## config.mk

```make
export PLATFORM = asap7
export DESIGN_NAME = text_console
export DESIGN_NICKNAME = d
export VERILOG_FILES = /design/src/rtl/video_pkg.sv /design/src/rtl/text_console.sv
export SDC_FILE = /design/constraint.sdc
export NUM_CORES = 1
export LEC_CHECK = 0
export ABC_CLOCK_PERIOD_IN_PS = 285
export BUFFER_PORTS_ARGS = -buffer_cell BUFx2_ASAP7_75t_R
export CAP_MARGIN = 20
export CORE_MARGIN = 3
export CORE_UTILIZATION = 34
export CORNER = BC
export CTS_CLUSTER_DIAMETER = 40
export DETAILED_ROUTE_END_ITERATION = 12
export GPL_TIMING_DRIVEN = 1
export PLACE_DENSITY = 0.58
export SYNTH_ARGS = -nofsm -noshare
export SYNTH_HDL_FRONTEND = slang
export SYNTH_SLANG_ARGS = --single-unit
```

## constraint.sdc

```tcl
# times in ps, capacitances in fF
create_clock -name G_clock1 -period 285 [get_ports G_clock1]
set_clock_uncertainty 10 [all_clocks]
set_input_delay 71.25 -clock G_clock1 [delete_from_list [all_inputs] [get_ports G_clock1]]
set_output_delay 71.25 -clock G_clock1 [all_outputs]
set_load 0.5 [all_outputs]
```

## src/rtl/video_pkg.sv

```systemverilog
// Shared constants and state encoding for the text console that writes
// the tile index buffer of the video scan-out block.
package video_pkg;

  localparam int unsigned P_cols  = 32;
  localparam int unsigned P_rows  = 15;
  localparam int unsigned P_cells = P_cols * P_rows;
  localparam logic [7:0]  P_blank = 8'h20;

  localparam logic [7:0] C_CR = 8'h0D;
  localparam logic [7:0] C_LF = 8'h0A;
  localparam logic [7:0] C_BS = 8'h08;
  localparam logic [7:0] C_FF = 8'h0C;

  typedef enum logic [2:0] {
    S_CLEAR,
    S_IDLE,
    S_PUT,
    S_SCR_RD,
    S_SCR_WR,
    S_FILL
  } console_state_t;

endpackage

```

## src/rtl/text_console.sv

```systemverilog
// Byte-stream character writer: cursor handling, control codes, wrap,
// clear and hardware scroll over the buffer's single host port.
module text_console
  import video_pkg::*;
(
  input  logic       G_clock1,
  input  logic       reset,
  input  logic [7:0] in_data,
  input  logic       in_valid,
  output logic       in_ready,
  output logic       busy,
  output logic [4:0] cursor_col,
  output logic [3:0] cursor_row,
  output logic [8:0] mem_addr,
  output logic       mem_rdwr,
  output logic       mem_cs,
  output logic [7:0] mem_wr_data,
  input  logic [7:0] mem_rd_data
);

  localparam logic [8:0] LAST_CELL   = 9'(P_cells - 1);
  localparam logic [8:0] SCROLL_LAST = 9'(P_cells - P_cols - 1);
  localparam logic [8:0] ROW_STRIDE  = 9'(P_cols);
  localparam logic [3:0] LAST_ROW    = 4'(P_rows - 1);
  localparam logic [4:0] LAST_COL    = 5'(P_cols - 1);

  console_state_t state_q;
  logic [8:0]     index_q;
  logic [4:0]     col_q;
  logic [3:0]     row_q;
  logic           ready_q;
  logic           busy_q;
  logic           cs_q;
  logic           rdwr_q;
  logic [8:0]     addr_q;
  logic [7:0]     wdata_q;
  logic           scr_wr_q;
  logic           accept;

  assign accept = in_valid & ready_q;

  always_ff @(posedge G_clock1 or negedge reset) begin
    if (!reset) begin
      state_q  <= S_CLEAR;
      index_q  <= '0;
      col_q    <= '0;
      row_q    <= '0;
      ready_q  <= 1'b0;
      busy_q   <= 1'b1;
      cs_q     <= 1'b0;
      rdwr_q   <= 1'b1;
      addr_q   <= '0;
      wdata_q  <= '0;
      scr_wr_q <= 1'b0;
    end else begin
      cs_q     <= 1'b0;
      rdwr_q   <= 1'b1;
      scr_wr_q <= 1'b0;
      ready_q  <= 1'b0;
      unique case (state_q)
        S_CLEAR: begin
          cs_q    <= 1'b1;
          rdwr_q  <= 1'b0;
          addr_q  <= index_q;
          wdata_q <= P_blank;
          if (index_q == LAST_CELL) begin
            state_q <= S_IDLE;
            index_q <= '0;
            col_q   <= '0;
            row_q   <= '0;
            busy_q  <= 1'b0;
          end else begin
            index_q <= index_q + 9'd1;
          end
        end

        S_IDLE: begin
          ready_q <= 1'b1;
          if (accept) begin
            ready_q <= 1'b0;
            case (in_data)
              C_CR: col_q <= '0;
              C_LF: begin
                if (row_q == LAST_ROW) begin
                  state_q <= S_SCR_RD;
                  index_q <= '0;
                  busy_q  <= 1'b1;
                end else begin
                  row_q <= row_q + 4'd1;
                end
              end
              C_BS: begin
                if (col_q != '0) col_q <= col_q - 5'd1;
              end
              C_FF: begin
                state_q <= S_CLEAR;
                index_q <= '0;
                busy_q  <= 1'b1;
              end
              default: begin
                // Character write is issued here so it lands the cycle after acceptance.
                state_q <= S_PUT;
                cs_q    <= 1'b1;
                rdwr_q  <= 1'b0;
                addr_q  <= {row_q, col_q};
                wdata_q <= in_data;
              end
            endcase
          end
        end

        S_PUT: begin
          col_q <= col_q + 5'd1;
          if (col_q == LAST_COL && row_q == LAST_ROW) begin
            state_q <= S_SCR_RD;
            index_q <= '0;
            busy_q  <= 1'b1;
          end else begin
            if (col_q == LAST_COL) row_q <= row_q + 4'd1;
            state_q <= S_IDLE;
            ready_q <= 1'b1;
          end
        end

        S_SCR_RD: begin
          cs_q    <= 1'b1;
          rdwr_q  <= 1'b1;
          addr_q  <= index_q + ROW_STRIDE;
          state_q <= S_SCR_WR;
        end

        S_SCR_WR: begin
          cs_q     <= 1'b1;
          rdwr_q   <= 1'b0;
          addr_q   <= index_q;
          scr_wr_q <= 1'b1;
          index_q  <= index_q + 9'd1;
          state_q  <= (index_q == SCROLL_LAST) ? S_FILL : S_SCR_RD;
        end

        S_FILL: begin
          cs_q    <= 1'b1;
          rdwr_q  <= 1'b0;
          addr_q  <= index_q;
          wdata_q <= P_blank;
          if (index_q == LAST_CELL) begin
            state_q <= S_IDLE;
            index_q <= '0;
            busy_q  <= 1'b0;
          end else begin
            index_q <= index_q + 9'd1;
          end
        end

        default: state_q <= S_CLEAR;
      endcase
    end
  end

  assign in_ready   = ready_q;
  assign busy       = busy_q;
  assign cursor_col = col_q;
  assign cursor_row = row_q;
  assign mem_addr   = addr_q;
  assign mem_rdwr   = rdwr_q;
  assign mem_cs     = cs_q;
  // Read data arrives during the scroll-write cycle itself, so it is passed
  // straight through under a registered select; all other data is registered.
  assign mem_wr_data = scr_wr_q ? mem_rd_data : wdata_q;

endmodule
```

==> results of run 1 <==
==> worst min-delay path: stages <==
cell     delay [ps]
BUFx2            11
INVx1             6
OAI22x1           6
==> power by group through the flow <==
stage	sequential (W)	clock, W	combinational, W
2_1_floorplan	0.000156	0	0.0000119
3_3_place_gp	0.000156	0	0.0000245
3_5_place_dp	0.000156	0	0.0000246
4_1_cts	0.000151	0.000133	0.0000248
5_1_grt	0.000151	0.000140	0.0000266
6_report	0.000151	0.000128	0.0000248
==> flip-flops by register name (all words and copies together), names as in the netlist <==
signal / cells
cursor_row: 4
state_q: 3
index_q: 9
in_ready: 1
scr_wr_q: 1
mem_cs: 1
busy: 1
cursor_col: 5
mem_addr: 9
wdata_q: 8
mem_rdwr: 1
==> how the worst max path moves through the flow <==
stage                  startpoint                        end  slack [ps]  cells after the start
2_1_floorplan          in_data[5]  cursor_row[1]$_DFFE_PN0P_          27                      6
3_3_place_gp           in_data[5]  cursor_row[1]$_DFFE_PN0P_          16                      7
3_5_place_dp           in_data[5]  cursor_row[1]$_DFFE_PN0P_          14                      7
4_1_cts        scr_wr_q$_DFF_PN0_             mem_wr_data[2]           8                      4
5_1_grt        scr_wr_q$_DFF_PN0_             mem_wr_data[0]           1                      4
6_report       scr_wr_q$_DFF_PN0_             mem_wr_data[2]          11                      4
==> cell usage in the layout (no fill, tap or decap), types with 5 or more instances in the layout <==
| cell type | instances |
|---|---|
| AND3x1 | 13 |
| AND4x1 | 6 |
| OA21x2 | 15 |
| DFFASRHQNx1 | 43 |
| OR3x1 | 11 |
| AND2x2 | 25 |
| OR4x1 | 9 |
| AOI211x1 | 5 |
| INVx1 | 47 |
| BUFx4 | 5 |
| OAI22x1 | 12 |
| OAI21x1 | 11 |
| BUFx2 | 49 |
| BUFx3 | 19 |
| OR5x1 | 6 |
| NAND2x1 | 18 |
| NOR2x1 | 13 |
| AO21x1 | 36 |
| TIEHIx1 | 43 |
==> cell type report <==
type,instances,area share (%)
tie,43,3.633
tap,80,4.506
timing repair buffer,67,9.969
inverter,48,4.083
clock inverter,2,0.2816
sequential,43,31.48
multi-input combinational,220,44.92
clock buffer,6,1.126
==> per-stage QoR <==
| step | total power [W] | instance area (um2) | hold WS [ps] | util [%] |
|---|---|---|---|---|
| 6_report | 0.0003046 | 51.77 | 28.88 | 42.68 |
| 5_1_grt | 0.0003175 | 51.77 | 26.38 | 42.68 |
| 4_1_cts | 0.0003088 | 51.77 | 27.37 | 42.68 |
| 3_5_place_dp | 0.0001805 | 51.04 | 28.93 | 42.08 |
| 3_3_place_gp | 0.0001804 | 51.04 | 29.27 | 42.08 |
| 2_1_floorplan | 0.0001678 | 45.01 | 27.45 | - |
==> metal layers <==
metal / routed length (um) / GRT usage, % / vias to the layer above
M7: 0 / 0 / -
M6: 0 / 0 / 0
M5: 41 / 1.256 / 0
M4: 95 / 1.918 / 36
M3: 500 / 8.197 / 159
M2: 417 / 9.350 / 1903
M1: - / - / 1310
==> logic make-up after synthesis <==
kind of cell	Yosys count
AO/OA/AOI/OAI	106
XOR/XNOR	3
buffers and inverters	65
flip-flops	43
other	1
AND/OR/NAND/NOR	111
==> impl_metrics.py, run 1 <==
metrics = {
    "global_route": {
        "grt.overflow.total": 0,
        "grt_pass1_vias": 3125,
        "track_usage_pct": 4.254,
        "grt_max_degree": 30,
        "grt_pass1_wl_um": 1651,
    },
    "placed_design": {
        "place_ws_ps": 13.70,
        "routabilityCongestion": 0.5348,
        "io_buffer_count": 48,
        "placed_cells": 501,
        "dp_hpwl_um": 838.4,
    },
    "power_and_ir_drop": {
        "clkPwrFrac_pct": 42.2,
        "pwr_density_cell_nw_per_um2": 5883,
        "seq_power_share_pct": 49.7,
        "swShare_pct": 31.24,
        "p_int_w": 0.0002094,
        "power.switching_w": 0.00009514,
        "max-vdd-ir-drop_v": 0.003217,
        "combPwrFrac_pct": 8.1,
        "leakage_nw": 30.79,
    },
    "logic_synthesis": {
        "async_reset_ff_share_pct": 100.0,
        "synth.most_common_cell": "INVx1",
        "synthTopCellsByArea": "DFFASRHQNx1 38%, AO21x1 7.3%, AND2x2 5.1%",
        "yosys_warnings": 1,
        "synth_area_per_cell_um2": 0.1312,
        "synth.largest_area_cell": "DFFASRHQNx1",
        "synth.distinct_cells": 41,
        "synth_comb_area_leader": "compound AO/OA/AOI/OAI gates",
        "yosysSeqAreaShare_pct": 37.76,
        "synth_top_area_share_pct": 37.76,
        "synth-compound-area-share_pct": 28.44,
        "syn_area_um2": 43.17,
        "synth-xor-area-share_pct": 1.114,
        "synth-seq-cells": 43,
        "netlist_top_cells_count": "47 x INVx1, 43 x DFFASRHQNx1, 36 x AO21x1, 25 x AND2x2, 18 x NAND2x1",
        "yosys.area_share.simple_pct": 24.32,
        "syn-instance-count": 329,
        "ys.flop_type": "DFFASRHQNx1",
        "synthAdderAreaFrac_pct": 0,
    },
    "finish": {
        "n_fill_cell": 631,
        "final_cells": 509,
        "nets": 447,
        "drive_gt1_share_pct": 31.47,
        "multi_input_area_um2": 23.26,
        "antennaDiodeCount": 0,
        "synthToLayoutAreaGrowth_pct": 19.93,
        "seq_area_um2": 16.30,
    },
    "setup_path": {
        "critPathTopFamily": "buffers and inverters",
        "critPathBufInv": 2,
        "critical_path_class": "flip-flop to output port",
        "r2r_start": "state_q[0]$_DFFE_PN0P_",
        "crit_slowest_cell": "INVx1",
        "r2r_end": "index_q[6]$_DFFE_PN0P_",
        "worst_ep_required_time_ps": 204,
        "reg2reg_slack_ps": 30,
        "worstPathArrival_ps": 192,
        "crit_path_end_kind": "output port",
        "startpoint_type": "flip-flop",
        "critical_path.max_fanout": 15,
        "r2r_cells": 6,
        "cpPeakStageDelay_ps": 44,
        "path_cells": "INVx1, NAND2x1, OAI21x1, BUFx2",
    },
    "clock_tree": {
        "h-tree-depth": 2,
        "clkTransAtPathRegs_ps": 19,
        "clk_path_buf_depth": 2,
        "clock_latency_ps": 44,
        "cts_resized": 0,
        "holdBufCountCts": 0,
        "cts_buffers": 5,
        "clock-root-buffer": "BUFx4",
        "post-cts-setup-buffers": 0,
        "cts.sinks": 43,
        "tritoncts": "done",
    },
    "detailed_routing": {
        "ant_nets": 0,
        "first_pass_iters": 4,
        "viasPerCell": 6.695,
        "drc_errors": 0,
        "wl_um": 1054,
        "avgRoutedWirePerCell_um": 2.071,
        "drt_iter0_drc": 58,
        "via_count": 3408,
    },
    "timing": {
        "setup_viol": 0,
        "maxSlewHeadroom_pct": 65.83,
        "hold_viol": 0,
        "grt_setup_unrepaired": "no",
        "setup_ws_ps": 11.40,
        "post-route-period-util_pct": 96.00,
        "max_clock_freq_mhz": 3655,
        "tns_ps": 0,
        "slew_violations": 0,
        "worst_pin_slew_ps": 109.3,
        "fin_crit_ps": 273.6,
    },
    "outcome": {
        "status": "finished clean",
    },
    "floorplanning": {
        "die_area_um2": 298.2,
        "dieWidth_um": 17.27,
        "die-height_um": 17.27,
        "ios": 49,
        "initial_core_util_pct": 35.59,
        "core_um2": 121.3,
        "rows": 40,
    },
    "flow_run": {
        "maxCapViolCount": 0,
    },
    "min_path": {
        "holdPathStages": 3,
        "whs_endpoint": "wdata_q[4]$_DFFE_PN0P_",
        "min_path_type": "primary input to flip-flop",
        "worstHoldStart": "in_data[4]",
    },
}
Note: power is estimated with default switching activity, not from simulation.
==> run 2: changes to the inputs <==
REMOVE_ABC_BUFFERS = 1   (was unset)
==> run 2 against run 1 <==
  * Via count increased by 0.91%
  * Die area unchanged
  * Setup slack improved by 0.16 ps
  * Largest power group unchanged
  * Hold slack got worse by 2.5 ps
  * Clock power increased by 16%
  * Largest cell class unchanged
  * Sequential power about the same
  * Register-to-register slack about the same
  * Final area increased by 0.54%
==> impl_metrics.py, run 2 (synthesis gave the netlist of run 1 again) <==
metrics = {
    "clock_tree": {
        "cts.sinks": 43,
        "clkTransAtPathRegs_ps": 19,
        "clk_path_buf_depth": 2,
        "tritoncts": "done",
        "clock_latency_ps": 44,
        "h-tree-depth": 2,
        "cts_buffers": 5,
        "cts_resized": 0,
        "post-cts-setup-buffers": 0,
        "clock-root-buffer": "BUFx4",
        "holdBufCountCts": 0,
    },
    "finish": {
        "drive_gt1_share_pct": 31.63,
        "antennaDiodeCount": 0,
        "synthToLayoutAreaGrowth_pct": 20.57,
        "nets": 448,
        "final_util_pct": 42.91,
        "layout_commonest_cell": "BUFx2",
        "most-common-layout-cells": "48 x BUFx2, 47 x INVx1, 43 x DFFASRHQNx1, 43 x TIEHIx1, 36 x AO21x1",
    },
    "global_route": {
        "grt.overflow.total": 0,
        "grt_pass1_vias": 3136,
        "grt_max_degree": 26,
        "track_usage_pct": 4.190,
        "grt_pass1_wl_um": 1634,
    },
    "timing": {
        "grt_setup_unrepaired": "no",
        "setup_viol": 0,
        "worst_pin_slew_ps": 110.9,
        "maxSlewHeadroom_pct": 65.33,
        "max_clock_freq_mhz": 3657,
        "fin_crit_ps": 273.4,
        "slew_violations": 0,
        "post-route-period-util_pct": 95.95,
        "hold_viol": 0,
        "tns_ps": 0,
    },
    "power_and_ir_drop": {
        "pwr_density_cell_nw_per_um2": 6255,
        "leakage_nw": 31.13,
        "max-vdd-ir-drop_v": 0.003300,
    },
    "detailed_routing": {
        "avgRoutedWirePerCell_um": 2.041,
        "wl_um": 1041,
        "viasPerCell": 6.743,
        "ant_nets": 0,
        "first_pass_iters": 2,
        "via_count": 3439,
        "wl_m4_um": 75,
        "wl_m2_um": 396,
        "m3_length_um": 498,
        "drc_errors": 0,
        "drt_iter0_drc": 66,
    },
    "setup_path": {
        "r2r_start": "index_q[4]$_DFFE_PN0P_",
        "crit_path_end_kind": "output port",
        "startpoint_type": "flip-flop",
        "crit_slowest_cell": "INVx1",
        "worstPathArrival_ps": 192,
        "r2r_cells": 6,
        "critPathBufInv": 2,
        "critPathTopFamily": "buffers and inverters",
        "path_cells": "INVx1, NAND2x1, OAI21x1, BUFx2",
        "r2r_end": "cursor_row[1]$_DFFE_PN0P_",
        "critical_path.max_fanout": 15,
        "cpPeakStageDelay_ps": 44,
        "worst_ep_required_time_ps": 204,
        "critical_path_class": "flip-flop to output port",
        "reg2reg_slack_ps": 29,
    },
    "flow_run": {
        "maxCapViolCount": 0,
    },
    "outcome": {
        "status": "finished clean",
    },
    "floorplanning": {
        "die-height_um": 17.27,
        "ios": 49,
        "initial_core_util_pct": 35.59,
        "die_area_um2": 298.2,
        "core_um2": 121.3,
        "dieWidth_um": 17.27,
        "rows": 40,
    },
    "min_path": {
        "min_path_type": "primary input to asynchronous set/reset pin",
    },
    "placed_design": {
        "io_buffer_count": 48,
        "routabilityCongestion": 0.5472,
        "dp_hpwl_um": 853.4,
    },
}
[run 2: cell type report]
class | count | area [um2]
sequential | 43 | 16.30
timing repair buffer | 68 | 5.249
clock inverter | 2 | 0.1750
multi-input combinational | 220 | 23.26
tie | 43 | 1.881
tap | 80 | 2.333
inverter | 48 | 2.114
fill | 634 | 69.26
clock buffer | 6 | 0.7436
[run 2: metrics by stage]
stage	cells	worst slack [ps]	hold WS (ps)	total power (W)	area (um2)
2_1_floorplan	354	11.70	27.45	0.0001669	43.55
3_3_place_gp	502	15.68	29.88	0.0001808	51.13
3_5_place_dp	502	13.25	29.15	0.0001809	51.13
4_1_cts	510	9.955	27.26	0.0003294	52.05
5_1_grt	510	3.036	26.09	0.0003368	52.05
6_report	510	11.56	26.34	0.0003256	52.05
[run 2: worst max-delay path by stage]
stage	from	end	slack (ps)	cells after the start
after CTS	scr_wr_q$_DFF_PN0_	mem_wr_data[2]	10	4
after floorplan	state_q[1]$_DFFE_PN0P_	index_q[8]$_DFFE_PN0P_	12	6
after detailed placement	in_data[5]	cursor_row[1]$_DFFE_PN0P_	13	7
final	scr_wr_q$_DFF_PN0_	mem_wr_data[2]	12	4
after global routing	scr_wr_q$_DFF_PN0_	mem_wr_data[2]	3	4
after global placement	in_data[5]	cursor_row[1]$_DFFE_PN0P_	16	7
[run 2: routing by layer]
layer	up-vias	part of all wire, %	GRT usage (%)
M7	-	0	0
M6	0	0	0
M5	0	6.8	2.194
M4	43	7.2	1.244
M3	165	48	8.029
M2	1919	38	9.002
M1	1312	-	-
[run 2: worst reg2reg max path, stage delays in order, from the launching register on]
cell and delay, ps:
DFFASRHQNx1 53, OR5x1 45, OR5x1 40, AO22x2 26, OR3x1 34, NOR2x1 17
AO22x1 20
[run 2: power breakdown]
part           switching (W)  leakage (nW)   total, W  internal [W]
sequential                 0          4.83   0.000151      0.000151
clock              0.0000793         0.739   0.000149     0.0000702
combinational      0.0000169          25.6  0.0000249    0.00000807
==> run 3: changes to the inputs <==
ABC_AREA = 1   (was unset)
CORE_UTILIZATION = 59   (was 34)
PLACE_DENSITY = 0.86   (was 0.58)
==> run 3 against run 2 <==
  * Sequential share of layout area is 3.6 points lower
  * Clock power fell by 21%
  * Final area is 13% higher
  * Area after synthesis is 20% higher
  * Synthesized cell count is 22% higher
  * Critical path type unchanged
  * Largest cell class unchanged
  * Largest power group unchanged
==> impl_metrics.py, run 3 <==
metrics = {
    "power_and_ir_drop": {
        "max-vdd-ir-drop_v": 0.001778,
        "leakage_nw": 35.08,
        "pwr_density_cell_nw_per_um2": 4862,
    },
    "flow_run": {
        "maxCapViolCount": 0,
    },
    "setup_path": {
        "worst_ep_required_time_ps": 204,
        "worstPathArrival_ps": 183,
        "r2r_cells": 7,
        "crit_path_end_kind": "output port",
        "critical_path.max_fanout": 16,
        "startpoint_type": "flip-flop",
        "critical_path_class": "flip-flop to output port",
    },
    "logic_synthesis": {
        "synth.distinct_cells": 27,
        "synth_area_per_cell_um2": 0.1294,
        "synthAdderAreaFrac_pct": 0,
        "yosys.area_share.simple_pct": 32.54,
        "synth-xor-area-share_pct": 4.018,
        "yosys_warnings": 1,
        "synthTopCellsByArea": "DFFASRHQNx1 31%, OAI21x1 14%, NAND2x1 11%",
        "synth-compound-area-share_pct": 23.46,
        "synth.most_common_cell": "NAND2x1",
        "synth.largest_area_cell": "DFFASRHQNx1",
        "syn_area_um2": 51.89,
        "syn-instance-count": 401,
        "netlist_top_cells_count": "68 x NAND2x1, 62 x OAI21x1, 49 x INVx1, 43 x DFFASRHQNx1, 41 x NOR2x1",
        "async_reset_ff_share_pct": 100.0,
        "synth_top_area_share_pct": 31.41,
        "yosysSeqAreaShare_pct": 31.41,
        "synth_comb_area_leader": "simple AND/OR/NAND/NOR gates",
        "ys.flop_type": "DFFASRHQNx1",
        "synth-seq-cells": 43,
    },
    "timing": {
        "fin_crit_ps": 264.7,
        "hold_viol": 0,
        "worst_pin_slew_ps": 106.0,
        "maxSlewHeadroom_pct": 66.88,
        "setup_ws_ps": 20.29,
        "tns_ps": 0,
        "setup_viol": 0,
        "post-route-period-util_pct": 92.88,
        "slew_violations": 0,
        "max_clock_freq_mhz": 3778,
        "grt_setup_unrepaired": "no",
    },
    "clock_tree": {
        "post-cts-setup-buffers": 0,
        "clock_latency_ps": 42,
        "h-tree-depth": 2,
        "clock-root-buffer": "BUFx2",
        "holdBufCountCts": 0,
        "cts_buffers": 5,
        "cts.sinks": 43,
        "clkTransAtPathRegs_ps": 34,
        "cts_resized": 0,
        "tritoncts": "done",
        "clk_path_buf_depth": 2,
    },
    "finish": {
        "synthToLayoutAreaGrowth_pct": 13.32,
        "most-common-layout-cells": "68 x NAND2x1, 62 x OAI21x1, 53 x BUFx2, 49 x INVx1",
        "layout_commonest_cell": "NAND2x1",
        "seq_area_um2": 16.30,
        "antennaDiodeCount": 0,
        "final_cells": 557,
        "n_fill_cell": 445,
        "multi_input_area_um2": 31.14,
        "nets": 509,
        "drive_gt1_share_pct": 24.64,
    },
    "floorplanning": {
        "core_um2": 83.24,
        "die_area_um2": 236.5,
        "ios": 49,
        "initial_core_util_pct": 62.34,
        "rows": 33,
        "dieWidth_um": 15.38,
        "die-height_um": 15.38,
    },
    "global_route": {
        "grt_max_degree": 32,
        "grt.overflow.total": 0,
        "grt_pass1_vias": 3299,
        "track_usage_pct": 5.245,
        "grt_pass1_wl_um": 1625,
    },
    "detailed_routing": {
        "viasPerCell": 6.411,
        "wl_um": 1008,
        "first_pass_iters": 2,
        "wl_m2_um": 360,
        "drt_iter0_drc": 69,
        "m3_length_um": 497,
        "drc_errors": 0,
        "via_count": 3571,
        "avgRoutedWirePerCell_um": 1.810,
        "wl_m4_um": 122,
        "ant_nets": 0,
    },
    "placed_design": {
        "routabilityCongestion": 0.5641,
        "place_ws_ps": 20.31,
        "placed_cells": 549,
        "io_buffer_count": 48,
        "dp_hpwl_um": 849.9,
    },
    "outcome": {
        "status": "finished clean",
    },
    "min_path": {
        "min_path_type": "primary input to asynchronous set/reset pin",
    },
}
==> run 3: cell types whose count changed after synthesis, moves of 17 or more <==
cell,previous run,this run
OAI21x1,11,62
NAND2x1,18,68
NOR2x1,13,41
AO21x1,36,14
NAND3x1,2,24
AND2x2,25,8
==> run 3: final cells by class <==
| type | instances | area share (%) |
|---|---|---|
| multi-input combinational | 283 | 52.96 |
| sequential | 43 | 27.72 |
| timing repair buffer | 54 | 6.844 |
| inverter | 60 | 4.885 |
| tap | 66 | 3.273 |
| tie | 43 | 3.199 |
| clock buffer | 5 | 0.6199 |
| clock inverter | 3 | 0.4959 |
==> run 3: worst max-delay path, cell delays in order, from the launching register on <==
cell         delay (ps)
DFFASRHQNx1          87
NAND2x1              24
OA21x2               18
BUFx2                13
==> run 3: worst paths after layout <==
path,to,start,slack [ps]
max in group asynchronous,index_q[0]$_DFFE_PN0P_,reset,169
max reg2reg,cursor_col[4]$_DFFE_PN0P_,state_q[1]$_DFFE_PN0P_,23
max,mem_wr_data[5],scr_wr_q$_DFF_PN0_,20
min reg2reg,wdata_q[4]$_DFFE_PN0P_,wdata_q[4]$_DFFE_PN0P_,30
min in group G_clock1,wdata_q[4]$_DFFE_PN0P_,wdata_q[4]$_DFFE_PN0P_,30
min,mem_cs$_DFF_PN0_,reset,28
==> run 3: logic make-up (layout without fill, tap and decap cells) <==
| logic type | Yosys count | count (layout) |
|---|---|---|
| AND/OR/NAND/NOR | 162 | 162 |
| AO/OA/AOI/OAI | 108 | 108 |
| buffers and inverters | 74 | 122 |
| flip-flops | 43 | 43 |
| XOR/XNOR | 13 | 13 |
| other | 1 | 43 |
==> run 3: metrics by stage <==
stage | total power, W | utilization (%) | cell area, um2 | hold slack (ps)
floorplan | 0.0001588 | - | 52.20 | 28.33
global placement | 0.0001720 | 69.85 | 58.15 | 29.12
detailed placement | 0.0001724 | 69.85 | 58.15 | 29.57
CTS | 0.0002890 | 70.64 | 58.80 | 30.09
global route | 0.0002963 | 70.64 | 58.80 | 29.10
finish | 0.0002859 | 70.64 | 58.80 | 28.11
==> run 3: per-layer routing <==
layer  global-route usage (%)  vias up  share of wire, %
M7                          0        -                 0
M6                          0        0                 0
M5                      1.081        0               2.8
M4                      1.672       25                12
M3                      10.98      205                49
M2                      11.49     1934                36
M1                          -     1407                 -
==> run 3: report_power, final <==
group          internal [W]  switching (W)
combinational    0.00000661      0.0000188
clock             0.0000331      0.0000850
sequential         0.000142              0
total              0.000182       0.000104
